This run uses the ASAP7 PDK with modified .lib files. The gates' delay, capacitance and power values were changed, so the results differ from those of the original ASAP7. The other PDK files (.lef, .gds, wire RC) are unchanged.

$ cat config.mk
export PLATFORM = asap7
export DESIGN_NAME = count_sequencer
export DESIGN_NICKNAME = d
export VERILOG_FILES = /design/src/rtl/count_sequencer.sv
export SDC_FILE = /design/constraint.sdc
export NUM_CORES = 1
export LEC_CHECK = 0
export BUFFER_PORTS_ARGS = -buffer_cell BUFx4_ASAP7_75t_R
export CAP_MARGIN = 15
export CORE_ASPECT_RATIO = 0.8
export CORE_MARGIN = 1
export CORE_UTILIZATION = 42
export CORNER = WC
export CTS_CLUSTER_SIZE = 40
export DETAILED_ROUTE_END_ITERATION = 10
export HOLD_SLACK_MARGIN = 3.0
export PLACE_DENSITY = 0.66
export SLEW_MARGIN = 20
export SYNTH_ARGS = -nofsm -noshare
export SYNTH_HDL_FRONTEND = slang
export SYNTH_SLANG_ARGS = --single-unit
export WC_NLDM_LIB_FILES = /design/modified/asap7sc7p5t_AO_RVT_SS_nldm_211120.lib /design/modified/asap7sc7p5t_INVBUF_RVT_SS_nldm_220122.lib /design/modified/asap7sc7p5t_OA_RVT_SS_nldm_211120.lib /design/modified/asap7sc7p5t_SIMPLE_RVT_SS_nldm_211120.lib /design/modified/asap7sc7p5t_SEQ_RVT_SS_nldm_220123.lib
$ cat constraint.sdc
# times in ps, capacitances in fF
create_clock -name clk -period 600 [get_ports clk]
set_clock_uncertainty 5 [all_clocks]
set_input_delay 90 -clock clk [delete_from_list [all_inputs] [get_ports clk]]
set_output_delay 90 -clock clk [all_outputs]
set_load 1 [all_outputs]
$ cat src/rtl/count_sequencer.sv
// Run/pause/stop sequencer for an NDIG-digit up/down BCD counter paced by an external timer.
// Optional SEG_DECODE_EN adds a registered 7-segment (gfedcba, active-high) decode port.
module count_sequencer #(
  parameter int unsigned      WIDTH         = 32,
  parameter int unsigned      NDIG          = 2,
  parameter logic [WIDTH-1:0] DEFAULT_LIMIT = WIDTH'(49_999_999)
) (
  input  logic              clk,
  input  logic              rst,
  input  logic              start,
  input  logic              stop,
  input  logic              clear,
  input  logic              step,
  input  logic              dir,
  input  logic              period_ld,
  input  logic [WIDTH-1:0]  period_in,
  input  logic              tmr_pulse,
  output logic              tmr_rst,
  output logic [WIDTH-1:0]  tmr_limit,
  output logic [4*NDIG-1:0] bcd,
  output logic [1:0]        state,
  output logic              running,
  output logic              wrap
`ifdef SEG_DECODE_EN
  ,
  output logic [7*NDIG-1:0] seg
`endif
);

  localparam int unsigned BW = 4 * NDIG;

  typedef enum logic [1:0] {
    S_IDLE  = 2'b00,
    S_RUN   = 2'b01,
    S_PAUSE = 2'b10
  } state_t;

  state_t        state_q;
  state_t        state_d;
  logic [BW-1:0] bcd_inc;
  logic [BW-1:0] bcd_dec;
  logic          inc_wrap;
  logic          dec_wrap;
  logic          step_ok;
  logic          advance;

  assign state   = state_q;
  // Timer is held in reset whenever it must restart from zero on the next RUN cycle.
  assign tmr_rst = (state_q != S_RUN) | clear | period_ld;

  // Only the highest-priority asserted command acts; step loses to any other command.
  assign step_ok = step & ~clear & ~stop & ~start & (state_q != S_RUN);
  assign advance = (tmr_pulse & (state_q == S_RUN) & ~clear) | step_ok;

  always_comb begin
    state_d = state_q;
    if (clear) begin
      state_d = S_IDLE;
    end else if (stop) begin
      if (state_q == S_RUN) begin
        state_d = S_PAUSE;
      end else if (state_q == S_PAUSE) begin
        state_d = S_IDLE;
      end
    end else if (start) begin
      state_d = S_RUN;
    end
  end

  // Ripple increment/decrement; a carry/borrow out of the top digit is the wrap.
  always_comb begin
    bcd_inc  = bcd;
    bcd_dec  = bcd;
    inc_wrap = 1'b1;
    dec_wrap = 1'b1;
    for (int i = 0; i < int'(NDIG); i++) begin
      if (inc_wrap) begin
        if (bcd[4*i +: 4] >= 4'd9) begin
          bcd_inc[4*i +: 4] = 4'd0;
        end else begin
          bcd_inc[4*i +: 4] = bcd[4*i +: 4] + 4'd1;
          inc_wrap          = 1'b0;
        end
      end
      if (dec_wrap) begin
        if (bcd[4*i +: 4] == 4'd0) begin
          bcd_dec[4*i +: 4] = 4'd9;
        end else begin
          bcd_dec[4*i +: 4] = bcd[4*i +: 4] - 4'd1;
          dec_wrap          = 1'b0;
        end
      end
    end
  end

  always_ff @(posedge clk) begin
    if (rst) begin
      state_q   <= S_IDLE;
      running   <= 1'b0;
      bcd       <= '0;
      wrap      <= 1'b0;
      tmr_limit <= DEFAULT_LIMIT;
    end else begin
      state_q <= state_d;
      running <= (state_d == S_RUN);
      wrap    <= 1'b0;
      if (period_ld) begin
        tmr_limit <= period_in;
      end
      if (clear) begin
        bcd <= '0;
      end else if (advance) begin
        bcd  <= dir ? bcd_dec : bcd_inc;
        wrap <= dir ? dec_wrap : inc_wrap;
      end
    end
  end

`ifdef SEG_DECODE_EN
  function automatic logic [6:0] seg7(input logic [3:0] d);
    case (d)
      4'd0:    seg7 = 7'h3F;
      4'd1:    seg7 = 7'h06;
      4'd2:    seg7 = 7'h5B;
      4'd3:    seg7 = 7'h4F;
      4'd4:    seg7 = 7'h66;
      4'd5:    seg7 = 7'h6D;
      4'd6:    seg7 = 7'h7D;
      4'd7:    seg7 = 7'h07;
      4'd8:    seg7 = 7'h7F;
      4'd9:    seg7 = 7'h6F;
      default: seg7 = 7'h00;
    endcase
  endfunction

  // Decode lags bcd by one cycle.
  always_ff @(posedge clk) begin
    if (rst) begin
      seg <= {NDIG{7'h3F}};
    end else begin
      for (int i = 0; i < int'(NDIG); i++) begin
        seg[7*i +: 7] <= seg7(bcd[4*i +: 4]);
      end
    end
  end
`endif

endmodule
$ cat asap7_excerpts/config.mk
# From asap7/config.mk (excerpt)
# The design's config.mk overrides what is set with ?=.
export DONT_USE_CELLS          = *x1p*_ASAP7* *xp*_ASAP7*
export DONT_USE_CELLS          += SDF* ICG*
export IO_PLACER_H             ?= M4
export IO_PLACER_V             ?= M5
export MIN_ROUTING_LAYER       ?= M2
export MIN_CLK_ROUTING_LAYER   ?= M4
export MAX_ROUTING_LAYER       ?= M7
$ cat asap7_excerpts/tech.lef
# From asap7/lef/asap7_tech_1x_201209.lef (excerpt)
LAYER M2
  TYPE ROUTING ;
  DIRECTION HORIZONTAL ;
  WIDTH 0.018 ;
  PITCH 0.045 0.036 ;
END M2
LAYER M3
  TYPE ROUTING ;
  DIRECTION VERTICAL ;
  PITCH 0.036 ;
  WIDTH 0.018 ;
END M3
LAYER M4
  TYPE ROUTING ;
  DIRECTION HORIZONTAL ;
  PITCH 0.048 ;
  WIDTH 0.024 ;
END M4
LAYER M5
  TYPE ROUTING ;
  DIRECTION VERTICAL ;
  PITCH 0.048 ;
  WIDTH 0.024 ;
END M5
LAYER M6
  TYPE ROUTING ;
  DIRECTION HORIZONTAL ;
  PITCH 0.064 ;
  WIDTH 0.032 ;
END M6
LAYER M7
  TYPE ROUTING ;
  DIRECTION VERTICAL ;
  PITCH 0.064 ;
  WIDTH 0.032 ;
  TYPE ROUTING ;
  DIRECTION VERTICAL ;
END M7
# From asap7/lef/asap7sc7p5t_28_R_1x_220121a.lef (excerpt)
SITE asap7sc7p5t
  CLASS CORE ;
  SIZE 0.054 BY 0.270 ;
END asap7sc7p5t
$ cat asap7_excerpts/setRC.tcl
# From asap7/setRC.tcl (excerpt)
# Resistance in kohm and capacitance in fF, per um of wire. Final timing uses extracted values instead.
set_layer_rc -layer M2 -resistance 4.62311E-02 -capacitance 1.84542E-01
set_layer_rc -layer M3 -resistance 3.63251E-02 -capacitance 1.53955E-01
set_layer_rc -layer M4 -resistance 2.03083E-02 -capacitance 1.89434E-01
set_layer_rc -layer M5 -resistance 1.93005E-02 -capacitance 1.71593E-01
set_layer_rc -layer M6 -resistance 1.18619E-02 -capacitance 1.76146E-01
set_layer_rc -layer M7 -resistance 1.25311E-02 -capacitance 1.47030E-01
set_wire_rc -signal -resistance 3.23151E-02 -capacitance 1.73323E-01
set_wire_rc -clock -resistance 5.13971E-02 -capacitance 1.44549E-01
$ cat asap7_excerpts/modified/cells.lib
/* Modified .lib (not the original ASAP7 values) */
/* An excerpt, not the whole library; the values are the modified ones that the flow read. It holds,
   for a selection of cell families, the type with the most instances after synthesis of the first
   run. It also covers part of the worst setup path after synthesis of the first run. Delay tables
   are given for some arcs of that path, cut to the rows and columns near its slews and loads. Of an
   arc's conditions, only those that set its delay on the path are kept. The other tables are
   samples, cut to their first index points. Units and nominal conditions, the same in each file,
   are given once. Everything else is left out. */
/* /design/modified/asap7sc7p5t_AO_RVT_SS_nldm_211120.lib (modified) */
library (asap7sc7p5t_AO_RVT_SS_nldm_211120) {
  delay_model : table_lookup;
  capacitive_load_unit (1,ff);
  leakage_power_unit : "1pW";
  time_unit : "1ps";
  voltage_unit : "1V";
  nom_voltage : 0.63;
  lu_table_template (delay_template_7x7_x1) {
    variable_1 : input_net_transition;
    variable_2 : total_output_net_capacitance;
  }
  cell (AO21x1_ASAP7_75t_R) {
    area : 0.08748;
    leakage_power () {
      value : 1834.91;
    }
    pin (Y) {
      direction : output;
      function : "(A1 * A2) + (B)";
      max_capacitance : 46.08;
      timing () {
        related_pin : "A1";
        timing_sense : positive_unate;
        timing_type : combinational;
        cell_rise (delay_template_7x7_x1) {
          index_1 ("10, 20, 40");
          index_2 ("0.72, 1.44");
          values ( \
            "39.1943, 47.1332", \
            "42.8847, 50.7718", \
            "49.5026, 57.4885" \
          );
        }
      }
    }
    pin (A1) {
      direction : input;
      capacitance : 0.668858;
    }
    pin (A2) {
      direction : input;
      capacitance : 0.686728;
    }
    pin (B) {
      direction : input;
      capacitance : 0.687883;
    }
  }
}
/* /design/modified/asap7sc7p5t_INVBUF_RVT_SS_nldm_220122.lib (modified) */
library (asap7sc7p5t_INVBUF_RVT_SS_nldm_211120) {
  lu_table_template (delay_template_7x7_x1) {
    variable_1 : input_net_transition;
    variable_2 : total_output_net_capacitance;
  }
  cell (BUFx2_ASAP7_75t_R) {
    area : 0.0729;
    leakage_power () {
      value : 3356.9;
    }
    pin (Y) {
      direction : output;
      function : "A";
      max_capacitance : 92.16;
    }
    pin (A) {
      direction : input;
      capacitance : 0.440655;
    }
  }
  cell (BUFx6f_ASAP7_75t_R) {
    area : 0.1458;
    pin (Y) {
      direction : output;
      function : "A";
      max_capacitance : 184.32;
      timing () {
        related_pin : "A";
        timing_sense : positive_unate;
        timing_type : combinational;
        cell_rise (delay_template_7x7_x1) {
          index_1 ("40, 80");
          index_2 ("2.88, 5.76, 11.52");
          values ( \
            "34.9669, 38.9604, 46.1932", \
            "44.9006, 49.1023, 56.4378" \
          );
        }
      }
    }
    pin (A) {
      direction : input;
      capacitance : 0.973739;
    }
  }
  cell (INVx1_ASAP7_75t_R) {
    area : 0.04374;
    leakage_power () {
      value : 1173.88;
    }
    pin (Y) {
      direction : output;
      function : "!A";
      max_capacitance : 46.08;
    }
    pin (A) {
      direction : input;
      capacitance : 0.596129;
    }
  }
  cell (INVx4_ASAP7_75t_R) {
    area : 0.08748;
    pin (Y) {
      direction : output;
      function : "!A";
      max_capacitance : 184.32;
      timing () {
        related_pin : "A";
        timing_sense : negative_unate;
        timing_type : combinational;
        cell_fall (delay_template_7x7_x1) {
          index_1 ("80, 160");
          index_2 ("2.88, 5.76, 11.52");
          values ( \
            "35.912, 48.4403, 67.2964", \
            "48.2975, 65.7022, 92.0271" \
          );
        }
      }
    }
    pin (A) {
      direction : input;
      capacitance : 2.23607;
    }
  }
}
/* /design/modified/asap7sc7p5t_OA_RVT_SS_nldm_211120.lib (modified) */
library (asap7sc7p5t_OA_RVT_SS_nldm_211120) {
  lu_table_template (delay_template_7x7_x1) {
    variable_1 : input_net_transition;
    variable_2 : total_output_net_capacitance;
  }
  power_lut_template (power_template_7x7_x1) {
    variable_1 : input_transition_time;
    variable_2 : total_output_net_capacitance;
  }
  cell (OA211x2_ASAP7_75t_R) {
    area : 0.11664;
    leakage_power () {
      value : 2738.56;
    }
    pin (Y) {
      direction : output;
      function : "(A1 * B * C) + (A2 * B * C)";
      max_capacitance : 92.16;
      timing () {
        related_pin : "B";
        timing_sense : positive_unate;
        timing_type : combinational;
        when : "(A1 * !A2 * C)";
        cell_rise (delay_template_7x7_x1) {
          index_1 ("20, 40");
          index_2 ("1.44, 2.88, 5.76");
          values ( \
            "51.4818, 59.3008, 72.416", \
            "57.7019, 65.4967, 78.6005" \
          );
        }
      }
      internal_power () {
        related_pin : "C";
        when : "(!A1 * A2 * B)";
        rise_power (power_template_7x7_x1) {
          index_1 ("5, 10");
          index_2 ("1.44, 2.88");
          values ( \
            "0.162951, 0.167221", \
            "0.162184, 0.166467" \
          );
        }
      }
    }
    pin (A1) {
      direction : input;
      capacitance : 0.511345;
    }
    pin (A2) {
      direction : input;
      capacitance : 0.543985;
    }
    pin (B) {
      direction : input;
      capacitance : 0.412384;
    }
    pin (C) {
      direction : input;
      capacitance : 0.423926;
    }
  }
}
/* /design/modified/asap7sc7p5t_SIMPLE_RVT_SS_nldm_211120.lib (modified) */
library (asap7sc7p5t_SIMPLE_RVT_SS_nldm_211120) {
  lu_table_template (delay_template_7x7_x1) {
    variable_1 : input_net_transition;
    variable_2 : total_output_net_capacitance;
  }
  power_lut_template (power_template_7x7_x1) {
    variable_1 : input_transition_time;
    variable_2 : total_output_net_capacitance;
  }
  cell (AND2x2_ASAP7_75t_R) {
    area : 0.08748;
    leakage_power () {
      value : 4042.64;
    }
    pin (Y) {
      direction : output;
      function : "(A * B)";
      max_capacitance : 92.16;
      timing () {
        related_pin : "A";
        timing_sense : positive_unate;
        timing_type : combinational;
        cell_rise (delay_template_7x7_x1) {
          index_1 ("5, 10, 20");
          index_2 ("1.44, 2.88");
          values ( \
            "28.3316, 34.0124", \
            "29.7593, 35.4373", \
            "32.3821, 38.0424" \
          );
        }
      }
    }
    pin (A) {
      direction : input;
      capacitance : 0.492246;
    }
    pin (B) {
      direction : input;
      capacitance : 0.539427;
    }
  }
  cell (NAND2x1_ASAP7_75t_R) {
    area : 0.08748;
    leakage_power () {
      value : 1213.68;
    }
    pin (Y) {
      direction : output;
      function : "(!A) + (!B)";
      max_capacitance : 46.08;
      timing () {
        related_pin : "A";
        timing_sense : negative_unate;
        timing_type : combinational;
        cell_rise (delay_template_7x7_x1) {
          index_1 ("5, 10, 20");
          index_2 ("0.72, 1.44");
          values ( \
            "21.7385, 28.6315", \
            "24.1263, 31.0785", \
            "29.264, 36.174" \
          );
        }
      }
      internal_power () {
        related_pin : "B";
        rise_power (power_template_7x7_x1) {
          index_1 ("5, 10");
          index_2 ("0.72, 1.44");
          values ( \
            "0.174962, 0.180435", \
            "0.167777, 0.174629" \
          );
        }
      }
    }
    pin (A) {
      direction : input;
      capacitance : 0.961895;
    }
    pin (B) {
      direction : input;
      capacitance : 0.961422;
    }
  }
  cell (NOR2x1_ASAP7_75t_R) {
    area : 0.08748;
    leakage_power () {
      value : 2177.57;
    }
    pin (Y) {
      direction : output;
      function : "(!A * !B)";
      max_capacitance : 46.08;
      timing () {
        related_pin : "A";
        timing_sense : negative_unate;
        timing_type : combinational;
        cell_rise (delay_template_7x7_x1) {
          index_1 ("5, 10, 20");
          index_2 ("0.72, 1.44, 2.88");
          values ( \
            "22.7299, 30.3095, 45.3034", \
            "25.3902, 33.0261, 48.0816", \
            "29.9956, 37.6885, 52.8356" \
          );
        }
      }
    }
    pin (A) {
      direction : input;
      capacitance : 1.15645;
    }
    pin (B) {
      direction : input;
      capacitance : 1.17545;
    }
  }
  cell (OR2x2_ASAP7_75t_R) {
    area : 0.08748;
    leakage_power () {
      value : 4705.9;
    }
    pin (Y) {
      direction : output;
      function : "(A) + (B)";
      max_capacitance : 92.16;
    }
    pin (A) {
      direction : input;
      capacitance : 0.425731;
    }
    pin (B) {
      direction : input;
      capacitance : 0.438139;
    }
  }
  cell (OR4x1_ASAP7_75t_R) {
    area : 0.10206;
    pin (Y) {
      direction : output;
      function : "(A) + (B) + (C) + (D)";
      max_capacitance : 46.08;
      timing () {
        related_pin : "B";
        timing_sense : positive_unate;
        timing_type : combinational;
        cell_fall (delay_template_7x7_x1) {
          index_1 ("40, 80");
          index_2 ("1.44, 2.88");
          values ( \
            "87.8571, 101.206", \
            "98.3615, 111.851" \
          );
        }
      }
    }
    pin (A) {
      direction : input;
      capacitance : 0.498589;
    }
    pin (B) {
      direction : input;
      capacitance : 0.458892;
    }
    pin (C) {
      direction : input;
      capacitance : 0.455268;
    }
    pin (D) {
      direction : input;
      capacitance : 0.472451;
    }
  }
  cell (XNOR2x2_ASAP7_75t_R) {
    area : 0.16038;
    leakage_power () {
      value : 3870.35;
    }
    pin (Y) {
      direction : output;
      function : "(A * B) + (!A * !B)";
      max_capacitance : 92.16;
      timing () {
        related_pin : "A";
        timing_sense : positive_unate;
        timing_type : combinational;
        when : "B";
        cell_rise (delay_template_7x7_x1) {
          index_1 ("5, 10");
          index_2 ("1.44, 2.88, 5.76");
          values ( \
            "51.2392, 60.6954, 77.0341", \
            "53.3656, 62.8252, 79.1655" \
          );
        }
      }
    }
    pin (A) {
      direction : input;
      capacitance : 0.902191;
    }
    pin (B) {
      direction : input;
      capacitance : 0.858791;
    }
  }
}
/* /design/modified/asap7sc7p5t_SEQ_RVT_SS_nldm_220123.lib (modified) */
library (asap7sc7p5t_SEQ_RVT_SS_nldm_220123) {
  lu_table_template (delay_template_7x7) {
    variable_1 : input_net_transition;
    variable_2 : total_output_net_capacitance;
  }
  power_lut_template (passive_power_template_7x1) {
    variable_1 : input_transition_time;
  }
  cell (DFFHQNx1_ASAP7_75t_R) {
    area : 0.2916;
    leakage_power () {
      value : 4627.91;
    }
    pin (QN) {
      direction : output;
      function : "IQN";
      max_capacitance : 46.08;
      timing () {
        related_pin : "CLK";
        timing_sense : non_unate;
        timing_type : rising_edge;
        cell_rise (delay_template_7x7) {
          index_1 ("5, 10");
          index_2 ("1.44, 2.88, 5.76");
          values ( \
            "130.109, 151.38, 187.269", \
            "133.172, 154.453, 190.335" \
          );
        }
      }
    }
    pin (CLK) {
      direction : input;
      capacitance : 0.585096;
      internal_power () {
        when : "(!D * !QN)";
        fall_power (passive_power_template_7x1) {
          index_1 ("5, 10, 20");
          values ( \
            "0.830396, 0.826526, 0.818988" \
          );
        }
      }
    }
    pin (D) {
      direction : input;
      capacitance : 0.687391;
    }
    ff (IQN,IQNN) {
      clocked_on : "CLK";
      next_state : "!D";
    }
  }
}
The following results are with the modified .lib, not the original.
[Yosys cells after proc, flatten, opt, wreduce, memory -nomap -nowiden]
Index checks and enable logic that the tools add are counted.
Word-level totals
  logic and storage cells: 55
  bits in registers: 44
  output and inout port bits: 45
Cells by class
  order comparisons: 2
  eq/ne operators: 5
  add/sub/neg operators: 4
  mux-type cells: 19
  reductions and logical operators: 6
  bitwise operators: 13
Operator list (count)
  $mux 4: 6
  $mux 2: 5
  $add 4x1->4 const B: 2
  $ge 4x4->1 const B: 2
  $logic_not 4->1: 2
  $mux 8: 1
  $sub 4x1->4 const B: 2
  $mux 1: 7
  $and 1x1->1: 6
  $eq 2x1->1 const B: 2
  $ne 2x1->1 const B: 2
  $not 1->1: 4
  $or 1x1->1: 3
  $reduce_and 3->1: 1
  $reduce_or 3->1: 1
  $eq 2x2->1 const B: 1
  $reduce_bool 2->1: 1
  $reduce_or 2->1: 1

[Logic depth before layout (Yosys ltp)]
Gate-level depths: netlist of the first run.
  word-level depth: 8
  depth in mapped cells: 6

[Least setup slack after synthesis of the first run]
No wires, ideal clock.
  path type: register to register
  start point: register state_q[1] (netlist: state[1])
  end point: register bcd[5]
  stages on the path, launching flop included: 7
  library setup time: 51.0 ps
  arrival: 452.9 ps
  required time: 544.0 ps
  setup slack: 91.1 ps
  cell sequence: DFFHQNx1 > INVx4 > OR4x1 > OAI21x1 > BUFx6f > AO21x1 > OA211x2
On the way
  word-level cells in the longest chain between the ends: 5
  elaborated cells on any way between the ends: 7
  those cells by class: eq/ne: 2; bitwise: 4; reduce/logical: 1
Ends and longest elaborated chain
  start, declared: RTL line 38  | state_t state_q;
  start signal, assigned: RTL line 104  | state_q <= state_d;
  $eq 2x1->1: RTL line 53  | assign advance = (tmr_pulse & (state_q == S_RUN) & ~clear) | step_ok;
  $and 1x1->1 (2 in series): RTL line 53
  $or 1x1->1 *: RTL line 53
  $reduce_and 3->1 (no line) *
  end signal, assigned: RTL line 113  | bcd <= dir ? bcd_dec : bcd_inc;
  end, declared: RTL line 20  | output logic [4*NDIG-1:0] bcd,
Mark *: on every way between the ends. The rest lies on a longest branch, timed or not.
A chain may end at the register's enable or synchronous reset.

[Final worst setup path of the first run]
  start point: register state_q[1] (netlist: state[1])
  end point: output port tmr_rst
On the way
  word-level cells in the longest chain between the ends: 3
Ends and longest elaborated chain
  $ne 2x1->1: RTL line 49  | assign tmr_rst = (state_q != S_RUN) | clear | period_ld;
  $or 1x1->1 (2 in series): RTL line 49
  end, declared: RTL line 18  | output logic tmr_rst,
Every way passes these cells.

[Use of the excerpt's cells after synthesis of the first run]
Cells by type
  INVx1: count 48, area of all instances 2.100 um2
  DFFHQNx1: count 44, area of all instances 12.830 um2
  NAND2x1: count 35, area of all instances 3.062 um2
  AO21x1: count 27, area of all instances 2.362 um2
  OA211x2: count 23, area of all instances 2.683 um2
  OR2x2: count 18, area of all instances 1.575 um2
  BUFx2: count 11, area of all instances 0.802 um2
  AND2x2: count 8, area of all instances 0.700 um2
  NOR2x1: count 5, area of all instances 0.437 um2
  XNOR2x2: count 2, area of all instances 0.321 um2
  BUFx6f: count 2, area of all instances 0.292 um2
  OR4x1: count 2, area of all instances 0.204 um2
  INVx4: count 1, area of all instances 0.087 um2
  types not in the excerpt (16): count 46, area of all instances 4.709 um2
  all cells: count 272, area of all instances 32.163 um2

[Slew, load and delay along the worst setup path after synthesis of the first run]
No wires, ideal clock.
Start of the path
  path type: register to register
  launch clock arrival: 0.0 ps
Arcs
  DFFHQNx1: arc CLK to QN, transitions rise to rise, slew at the input 0.0 ps, load 3.27 fF, arc delay 153.2 ps, output arrival 153.2 ps
  INVx4: arc A to Y, transitions rise to fall, slew at the input 108.9 ps, load 2.49 fF, arc delay 38.5 ps, output arrival 191.6 ps
  OR4x1: arc B to Y, transitions fall to fall, slew at the input 43.6 ps, load 1.91 fF, arc delay 93.2 ps, output arrival 284.8 ps
  OAI21x1: arc B to Y, transitions fall to rise, slew at the input 47.7 ps, load 2.31 fF, arc delay 32.4 ps, output arrival 317.3 ps
  BUFx6f: arc A to Y, transitions rise to rise, slew at the input 56.9 ps, load 7.58 fF, arc delay 45.5 ps, output arrival 362.8 ps
  AO21x1: arc A1 to Y, transitions rise to rise, slew at the input 27.1 ps, load 0.41 fF, arc delay 41.9 ps, output arrival 404.7 ps
  OA211x2: arc B to Y, transitions rise to rise, slew at the input 22.8 ps, load 0.69 fF, arc delay 48.3 ps, output arrival 452.9 ps
At the end point
  arrival: 452.9 ps
  required time: 544.0 ps
  setup slack: 91.1 ps

The following results are with the modified .lib, not the original.
==> results of run 1 <==
## power by group through the flow
stage                     registers (mW)  clock network (mW)  logic, mW
final                              0.134              0.0464     0.0372
after global routing               0.135              0.0491     0.0387
after CTS                          0.134              0.0469     0.0375
after detailed placement           0.139                   0     0.0374
after global placement             0.139                   0     0.0373
after floorplan                    0.139                   0     0.0199
## state kept, by name, summed over array words and instances (netlist names)
signal / flops
tmr_limit: 32
state: 2
bcd: 8
wrap: 1
running: 1
## stage by stage
step / cell area (um^2) / instances
floorplan: 32.16 / 272
global placement: 41.90 / 405
detailed placement: 41.90 / 405
CTS: 43.00 / 413
global route: 43.00 / 413
finish: 43.00 / 413
## area by class of cell
class	count	area share, %
clock buffers	5	0.8477
clock inverters	3	1.695
inverters	52	5.561
multi-input cells	158	35.77
flip-flops and latches	44	29.84
well taps	56	3.798
repair buffers	95	22.48
## cells in the mapped netlist, types with 5 or more instances
library cell and number:
OR2x2 18, DFFHQNx1 44, OR3x1 5, AND4x1 6
AND2x2 8, AO21x1 27, NAND2x1 35, NOR2x1 5
AND3x1 7, OA211x2 23, INVx1 48, BUFx2 11
OA21x2 6
## worst max-delay path, cell delays in order (launching register included)
cell and delay, ps:
DFFHQNx1 198, INVx4 39, OR4x2 95, BUFx4 48
## final timing paths
path              endpoint  slack [ps]
min reg2reg       state[1]         166
max                tmr_rst          30
min          tmr_limit[16]          18
max reg2reg         bcd[7]          35
## routing by layer
layer | track usage (%) | vias to the layer above | wire length (um) | share of wire (%)
M1 | - | 1042 | - | -
M2 | 16.67 | 1223 | 274 | 43
M3 | 11.35 | 138 | 246 | 39
M4 | 3.284 | 45 | 74 | 12
M5 | 2.764 | 0 | 38 | 6.0
M6 | 0 | 0 | 0 | 0
M7 | 0 | - | 0 | 0
## kinds of logic (layout without fill, tap and decap cells)
| family | count (synthesis) | in the layout | share of synthesized area, % |
|---|---|---|---|
| buf+inv | 70 | 155 | 12.28 |
| xor+xnor | 3 | 3 | 1.496 |
| simple gates | 92 | 92 | 25.93 |
| compound gates | 63 | 63 | 20.40 |
| flops | 44 | 44 | 39.89 |
==> flow_summary.ini, run 1 <==
[clock_tree]
cts.repair.resized = 0
clk_pin_slew_ps = 96
clk_path_buf_depth = 2
clock-root-buffer = BUFx2
cts_tree = built
clk_latency_ps = 95
holdBufCountCts = 0
cts_setup_buffers = 0
cts_buffers = 5
clkSinkCount = 44
htreeDepth = 2

[critical_path]
cp_max_fo = 4
critical_path_required_ps = 505
crit_arrival_ps = 475
cp-startpoint = state[1]
path_class = reg2out
critical_path.startpoint_type = flip-flop
timing.rr.start = state[1]
ff2ff_path_depth = 5
endpoint_kind = output pin

[place]
routabilityCongestion = 0.5134
dpl.hpwl_um = 494.7
dpl_worst_slack_ps = 59.31
io_buffers = 85

[sta]
grt_setup_unrepaired = false
fmax_ghz = 1.754
finalSetupViolCount = 0
setup_ws_ps = 29.86
period_share_pct = 95.02
hold_viol = 0
max_slew_margin_pct = 39.84
slew_viol_final = 0
layout_min_cycle_time_ps = 570.1
tns_ps = 0
hold_slack_ps = 17.61
max_slew.worst_pin.slew_ps = 192.5

[global_routing]
grt_overflow_total = 0
grt_pass1_vias = 2321
grt_pass1_wl_um = 1045
track_usage_pct = 6.854
grt_start_max_net_pins = 29

[die]
die_w_um = 11.78
rows = 28
die_h_um = 9.826
core_area_um2 = 73.48
initial_utilization_pct = 43.77
die-area_um2 = 115.8
io_pins = 86

[yosys]
yosys-top-cells-area = DFFHQNx1 (40%), NAND2x1 (9.5%), OA211x2 (8.3%), AO21x1 (7.3%), INVx1 (6.5%)
synth_top_area_share_pct = 39.89
avgSynthCellArea_um2 = 0.1182
synth-async-reset-ratio_pct = 0
yosys_warnings = 1
seq_area_frac_synth_pct = 39.89
netlist_area_um2 = 32.16
ys_ff_latch = 44
postSynthCellCount = 272
synthFlopType = DFFHQNx1
yosysTopAreaCell = DFFHQNx1
ys_types = 29
syn_nets = 313

[detailed_routing]
wl_um = 634
drt_iter0_drc = 56
dr.pass1.iters = 3
final_antenna_net_count = 0
via_per_inst = 5.927
wl_per_cell_um = 1.535
drc = 0
vias = 2448

[power]
finalPower_mw = 0.2178
intPower_mw = 0.1735
leakagePower_nw = 955.1
swShare_pct = 19.90
p_sw_mw = 0.04333
comb_power_share_pct = 17.1
vdd_drop_max_uv = 1570
power_frac_seq_pct = 61.6
powerDensity_nw_per_um2 = 5065
clock_power_share_pct = 21.3

[layout]
mostFrequentLayoutCell = BUFx4
fin_util_pct = 58.51
nFillCells = 429
multi_input_area_um2 = 15.38
register_area_um2 = 12.83
n_antenna_cell = 0
drive_gt1_share_pct = 47.90
syn_to_final_growth_pct = 33.68
layout_common_cells = BUFx4 (85), INVx1 (47), DFFHQNx1 (44), NAND2x1 (35), AO21x1 (27)
fin_nets = 397

[min_path]
hold_path_depth = 2
hold_class = in2reg
hp-start = period_in[16]

[status]
status = completed

[run]
maxCapViolations = 0
(Power assumes the default switching activity.)
==> run 2, diff against run 1 <==
--- a/config.mk
+++ b/config.mk
@@ -7,7 +7,6 @@
 export LEC_CHECK = 0
 export BUFFER_PORTS_ARGS = -buffer_cell BUFx4_ASAP7_75t_R
 export CAP_MARGIN = 15
-export CORE_ASPECT_RATIO = 0.8
 export CORE_MARGIN = 1
 export CORE_UTILIZATION = 42
 export CORNER = WC
@@ -15,6 +14,7 @@
 export DETAILED_ROUTE_END_ITERATION = 10
 export HOLD_SLACK_MARGIN = 3.0
 export PLACE_DENSITY = 0.66
+export RECOVER_POWER = 100
 export SLEW_MARGIN = 20
 export SYNTH_ARGS = -nofsm -noshare
 export SYNTH_HDL_FRONTEND = slang
The following results are with the modified .lib, not the original.
==> run 2 against run 1 <==
Effect of this change:
- clock-buffer cell count is the same
- hold slack better by 4.3 ps
- sequential cell count unchanged
- the flow now finishes with violations (max-slew violations)
- global-route usage is 0.068 points lower
- via count decreased by 1.4%
- total power fell by 0.49%
- non-clock buffer count fell by 2
- die area shrank 0.19%
- core utilization is 1.8 points lower
==> flow_summary.ini, run 2 (synthesis gave the netlist of run 1 again) <==
[die]
die_w_um = 10.75
rows = 32
initial_utilization_pct = 42.82
io_pins = 86
core_area_um2 = 75.12
die-area_um2 = 115.6
die_h_um = 10.75

[power]
leakagePower_nw = 933.4
powerDensity_nw_per_um2 = 5088
vdd_drop_max_uv = 1495
finalPower_mw = 0.2167

[critical_path]
slowest_stage = DFFHQNx1
max_stage_delay_ps = 192
regToRegSetupSlack_ps = 28
critical_path_required_ps = 505
cp_max_fo = 8
path_class = reg2out
crit_arrival_ps = 479
ff2ff_path_depth = 5
endpoint_kind = output pin
critical_path.startpoint_type = flip-flop
path_cells = INVx1 > BUFx4
timing.rr.start = state[1]
r2r-end = bcd[7]

[clock_tree]
clk_latency_ps = 96
cts_tree = built
clk_path_buf_depth = 2
cts_buffers = 5
clkSinkCount = 44
holdBufCountCts = 0
cts.repair.resized = 0
clk_pin_slew_ps = 88
htreeDepth = 2
clock-root-buffer = BUFx2
cts_setup_buffers = 0

[status]
violations = max-slew violations
status = finished, violations left

[detailed_routing]
wl_um = 618
wl_per_cell_um = 1.475
drc = 0
final_antenna_net_count = 0
drt_iter0_drc = 68
dr.pass1.iters = 2
route.m3.wl_um = 246
vias = 2414
wl_m2_um = 251
route.m4.wl_um = 80
via_per_inst = 5.761

[layout]
fin_util_pct = 56.70
fin_nets = 395
layout_common_cells = BUFx4 (84), INVx1 (51), DFFHQNx1 (44), NAND2x1 (35), AO21x1 (27)
n_antenna_cell = 0
fin_area_um2 = 42.59
stdcell_count = 419
multi_input_area_um2 = 15.37
syn_to_final_growth_pct = 32.41
drive_gt1_share_pct = 46.20
largest-register = tmr_limit
nFillCells = 428
register_area_um2 = 12.83
mostFrequentLayoutCell = BUFx4
largest_reg_flops = 32

[place]
dpl.hpwl_um = 480.2
dp.cells = 411
routabilityCongestion = 0.5196
dpl-instance-area_um2 = 41.90
io_buffers = 85

[min_path]
hold_class = in2reg
hold_path_depth = 2
hp-start = period_in[29]
hold_end = tmr_limit[29]

[sta]
max_slew.worst_pin.slew_ps = 340.3
finalSetupViolCount = 0
max_slew_margin_pct = -6.329
hold_viol = 0
tns_ps = 0
period_share_pct = 95.61
fmax_ghz = 1.743
slew_viol_final = 20
layout_min_cycle_time_ps = 573.7
grt_setup_unrepaired = false

[global_routing]
track_usage_pct = 6.786
grt_overflow_total = 0
grt_pass1_vias = 2329
grt_pass1_wl_um = 1018
grt_start_max_net_pins = 34

[run]
maxCapViolations = 0
[run 2: worst max-delay path, delay by kind of cell, from the launching register on]
family | cells | cell delay, ps
buffers and inverters | 2 | 191
DFF | 1 | 192
[run 2: how the worst max path moves through the flow]
stage               startpoint       to  slack (ps)  depth (start not counted)
global placement        bcd[1]   bcd[6]          61                          5
global route            bcd[3]   bcd[3]           7                          2
detailed placement      bcd[1]   bcd[5]          54                          5
finish                  bcd[6]   bcd[6]          26                          2
floorplan             state[1]   bcd[5]          91                          6
CTS                   state[1]  tmr_rst          23                          3
[run 2: area by class of cell]
| type | instances | area share, % |
|---|---|---|
| inverter | 52 | 5.443 |
| tap | 64 | 4.382 |
| clock inverter | 3 | 1.267 |
| sequential | 44 | 30.13 |
| timing repair buffer | 93 | 21.84 |
| clock buffer | 5 | 0.8559 |
| multi-input combinational | 158 | 36.08 |
[run 2: stage by stage]
step,hold slack [ps],worst slack (ps)
2_1_floorplan,116.9,91.07
3_3_place_gp,157.6,61.01
3_5_place_dp,157.8,54.38
4_1_cts,18.71,22.83
5_1_grt,13.14,6.677
6_report,21.86,26.33
[run 2: where the power goes]
part           internal [mW]  switching [mW]
Sequential             0.132         0.00229
Clock                 0.0166          0.0293
Combinational         0.0248          0.0110
[run 2: per-layer routing]
metal  track usage (%)  vias to the layer above  share of wire (%)
M4               2.869                       44                 13
M3               11.20                      135                 40
M1                   -                     1038                  -
M7                   0                        -                  0
M5               2.833                        0                6.5
M2               16.78                     1197                 41
M6                   0                        0                  0
==> run 3, diff against run 2 <==
--- a/config.mk
+++ b/config.mk
@@ -7,7 +7,7 @@
 export LEC_CHECK = 0
 export BUFFER_PORTS_ARGS = -buffer_cell BUFx4_ASAP7_75t_R
 export CAP_MARGIN = 15
-export CORE_MARGIN = 1
+export CORE_MARGIN = 0.5
 export CORE_UTILIZATION = 42
 export CORNER = WC
 export CTS_CLUSTER_SIZE = 40
The following results are with the modified .lib, not the original.
==> run 3 against run 2 <==
Effect of this change:
- the run still ends with max-slew violations unresolved
- first-iteration DRC count shrank 47%
- clock-buffer cell count stayed put
- total power fell by 4.7%
- hold slack better by 10 ps
- register-to-register slack barely moved
- non-clock buffer count stayed put
- core utilization shrank 0.56 points
- via count up 0.41%
- final cell count down 0.48%
- global-route usage up 0.93 points
- wire length is 7.8% lower
- final area is 0.99% lower
- critical endpoint is now bcd[6]
==> flow_summary.ini, run 3 (synthesis gave the netlist of run 1 again) <==
[status]
status = finished, violations left
violations = max-slew violations

[die]
io_pins = 86
rows = 32
initial_utilization_pct = 42.82
die-area_um2 = 95.06
die_w_um = 9.750
die_h_um = 9.750
core_area_um2 = 75.12

[layout]
fin_area_um2 = 42.17
fin_util_pct = 56.13
largest_reg_flops = 32
syn_to_final_growth_pct = 31.10
mostFrequentLayoutCell = BUFx4
fin_nets = 395
stdcell_count = 417
largest-register = tmr_limit
layout_common_cells = BUFx4 (85), INVx1 (50), DFFHQNx1 (44), NAND2x1 (35), AO21x1 (27)
drive_gt1_share_pct = 46.18
n_antenna_cell = 0

[clock_tree]
holdBufCountCts = 0
htreeDepth = 2
cts_setup_buffers = 0
clk_path_buf_depth = 2
cts_buffers = 5
cts_tree = built
clock-root-buffer = BUFx2
cts.repair.resized = 0
clk_pin_slew_ps = 76
clk_latency_ps = 91
clkSinkCount = 44

[sta]
fmax_ghz = 1.747
max_slew_margin_pct = -1.348
finalSetupViolCount = 0
period_share_pct = 95.39
tns_ps = 0
layout_min_cycle_time_ps = 572.3
grt_setup_unrepaired = false
slew_viol_final = 37
hold_viol = 0
max_slew.worst_pin.slew_ps = 324.3
hold_slack_ps = 32.28

[detailed_routing]
final_antenna_net_count = 0
vias = 2424
via_per_inst = 5.813
wl_per_cell_um = 1.367
drc = 0
wl_um = 570
wl_m2_um = 237
drt_iter0_drc = 36
dr.pass1.iters = 3
route.m3.wl_um = 254
route.m4.wl_um = 54

[min_path]
hold_class = in2reg

[critical_path]
crit_arrival_ps = 625
critical_path.startpoint_type = flip-flop
cp_max_fo = 6
critical_path_required_ps = 652
path_class = reg2reg
regToRegSetupSlack_ps = 28
endpoint_kind = flip-flop

[global_routing]
grt_overflow_total = 0
track_usage_pct = 7.721
grt_start_max_net_pins = 37
grt_pass1_vias = 2336
grt_pass1_wl_um = 979

[place]
dp.cells = 411
dpl.hpwl_um = 441.9
routabilityCongestion = 0.5239
dpl-instance-area_um2 = 41.90
io_buffers = 85

[run]
maxCapViolations = 0

[power]
leakagePower_nw = 927.0
comb_power_share_pct = 17.7
vdd_drop_max_uv = 1209
power_frac_seq_pct = 64.8
swShare_pct = 18.19
intPower_mw = 0.1681
powerDensity_nw_per_um2 = 4899
p_sw_mw = 0.03758
clock_power_share_pct = 17.5
==> run 3: cell count changes in the layout (fill, tap and decap cells not counted) <==
cell,before,now
INVx5,1,0
INVx1,51,50
INVx2,0,1
BUFx4,84,85
BUFx3,5,4
CKINVDCx6p67,1,0
==> run 3: worst paths after layout <==
kind            startpoint             to  cells after the start
max                 bcd[1]         bcd[6]                      5
max reg2reg         bcd[1]         bcd[6]                      5
min reg2reg       state[0]       state[1]                      3
min          period_in[10]  tmr_limit[10]                      2
==> run 3: power by group through the flow <==
stage,Sequential (mW),Clock [mW],Combinational (mW)
after floorplan,0.139,0,0.0199
final,0.134,0.0362,0.0365
after CTS,0.134,0.0371,0.0371
after detailed placement,0.139,0,0.0370
after global routing,0.134,0.0386,0.0381
after global placement,0.139,0,0.0369
==> run 3: cell type report <==
type                            instances  area [um^2]
Clock buffer                            5       0.3645
Clock inverter                          1      0.08748
Fill cell                             443        32.95
Inverter                               52        2.333
Multi-Input combinational cell        158        15.37
Sequential cell                        44        12.83
Tap cell                               64        1.866
Timing Repair Buffer                   93        9.317
==> run 3: critical path, stage by stage (launching register included) <==
cell      delay (ps)
DFFHQNx1         211
AND3x1            60
OR3x2             89
NAND2x2           60
AO21x1            62
OA211x2           51
==> run 3: metrics by stage <==
stage	total power, mW	worst slack, ps
finish	0.2066	27.67
global route	0.2109	6.450
CTS	0.2082	30.59
detailed placement	0.1758	54.39
global placement	0.1757	57.34
floorplan	0.1584	91.07
==> run 3: routing by layer <==
metal	global-route usage, %	share of wire (%)
M7	0	0
M6	0	0
M3	13.94	45
M4	2.915	9.5
M5	2.549	4.0
M2	18.43	42
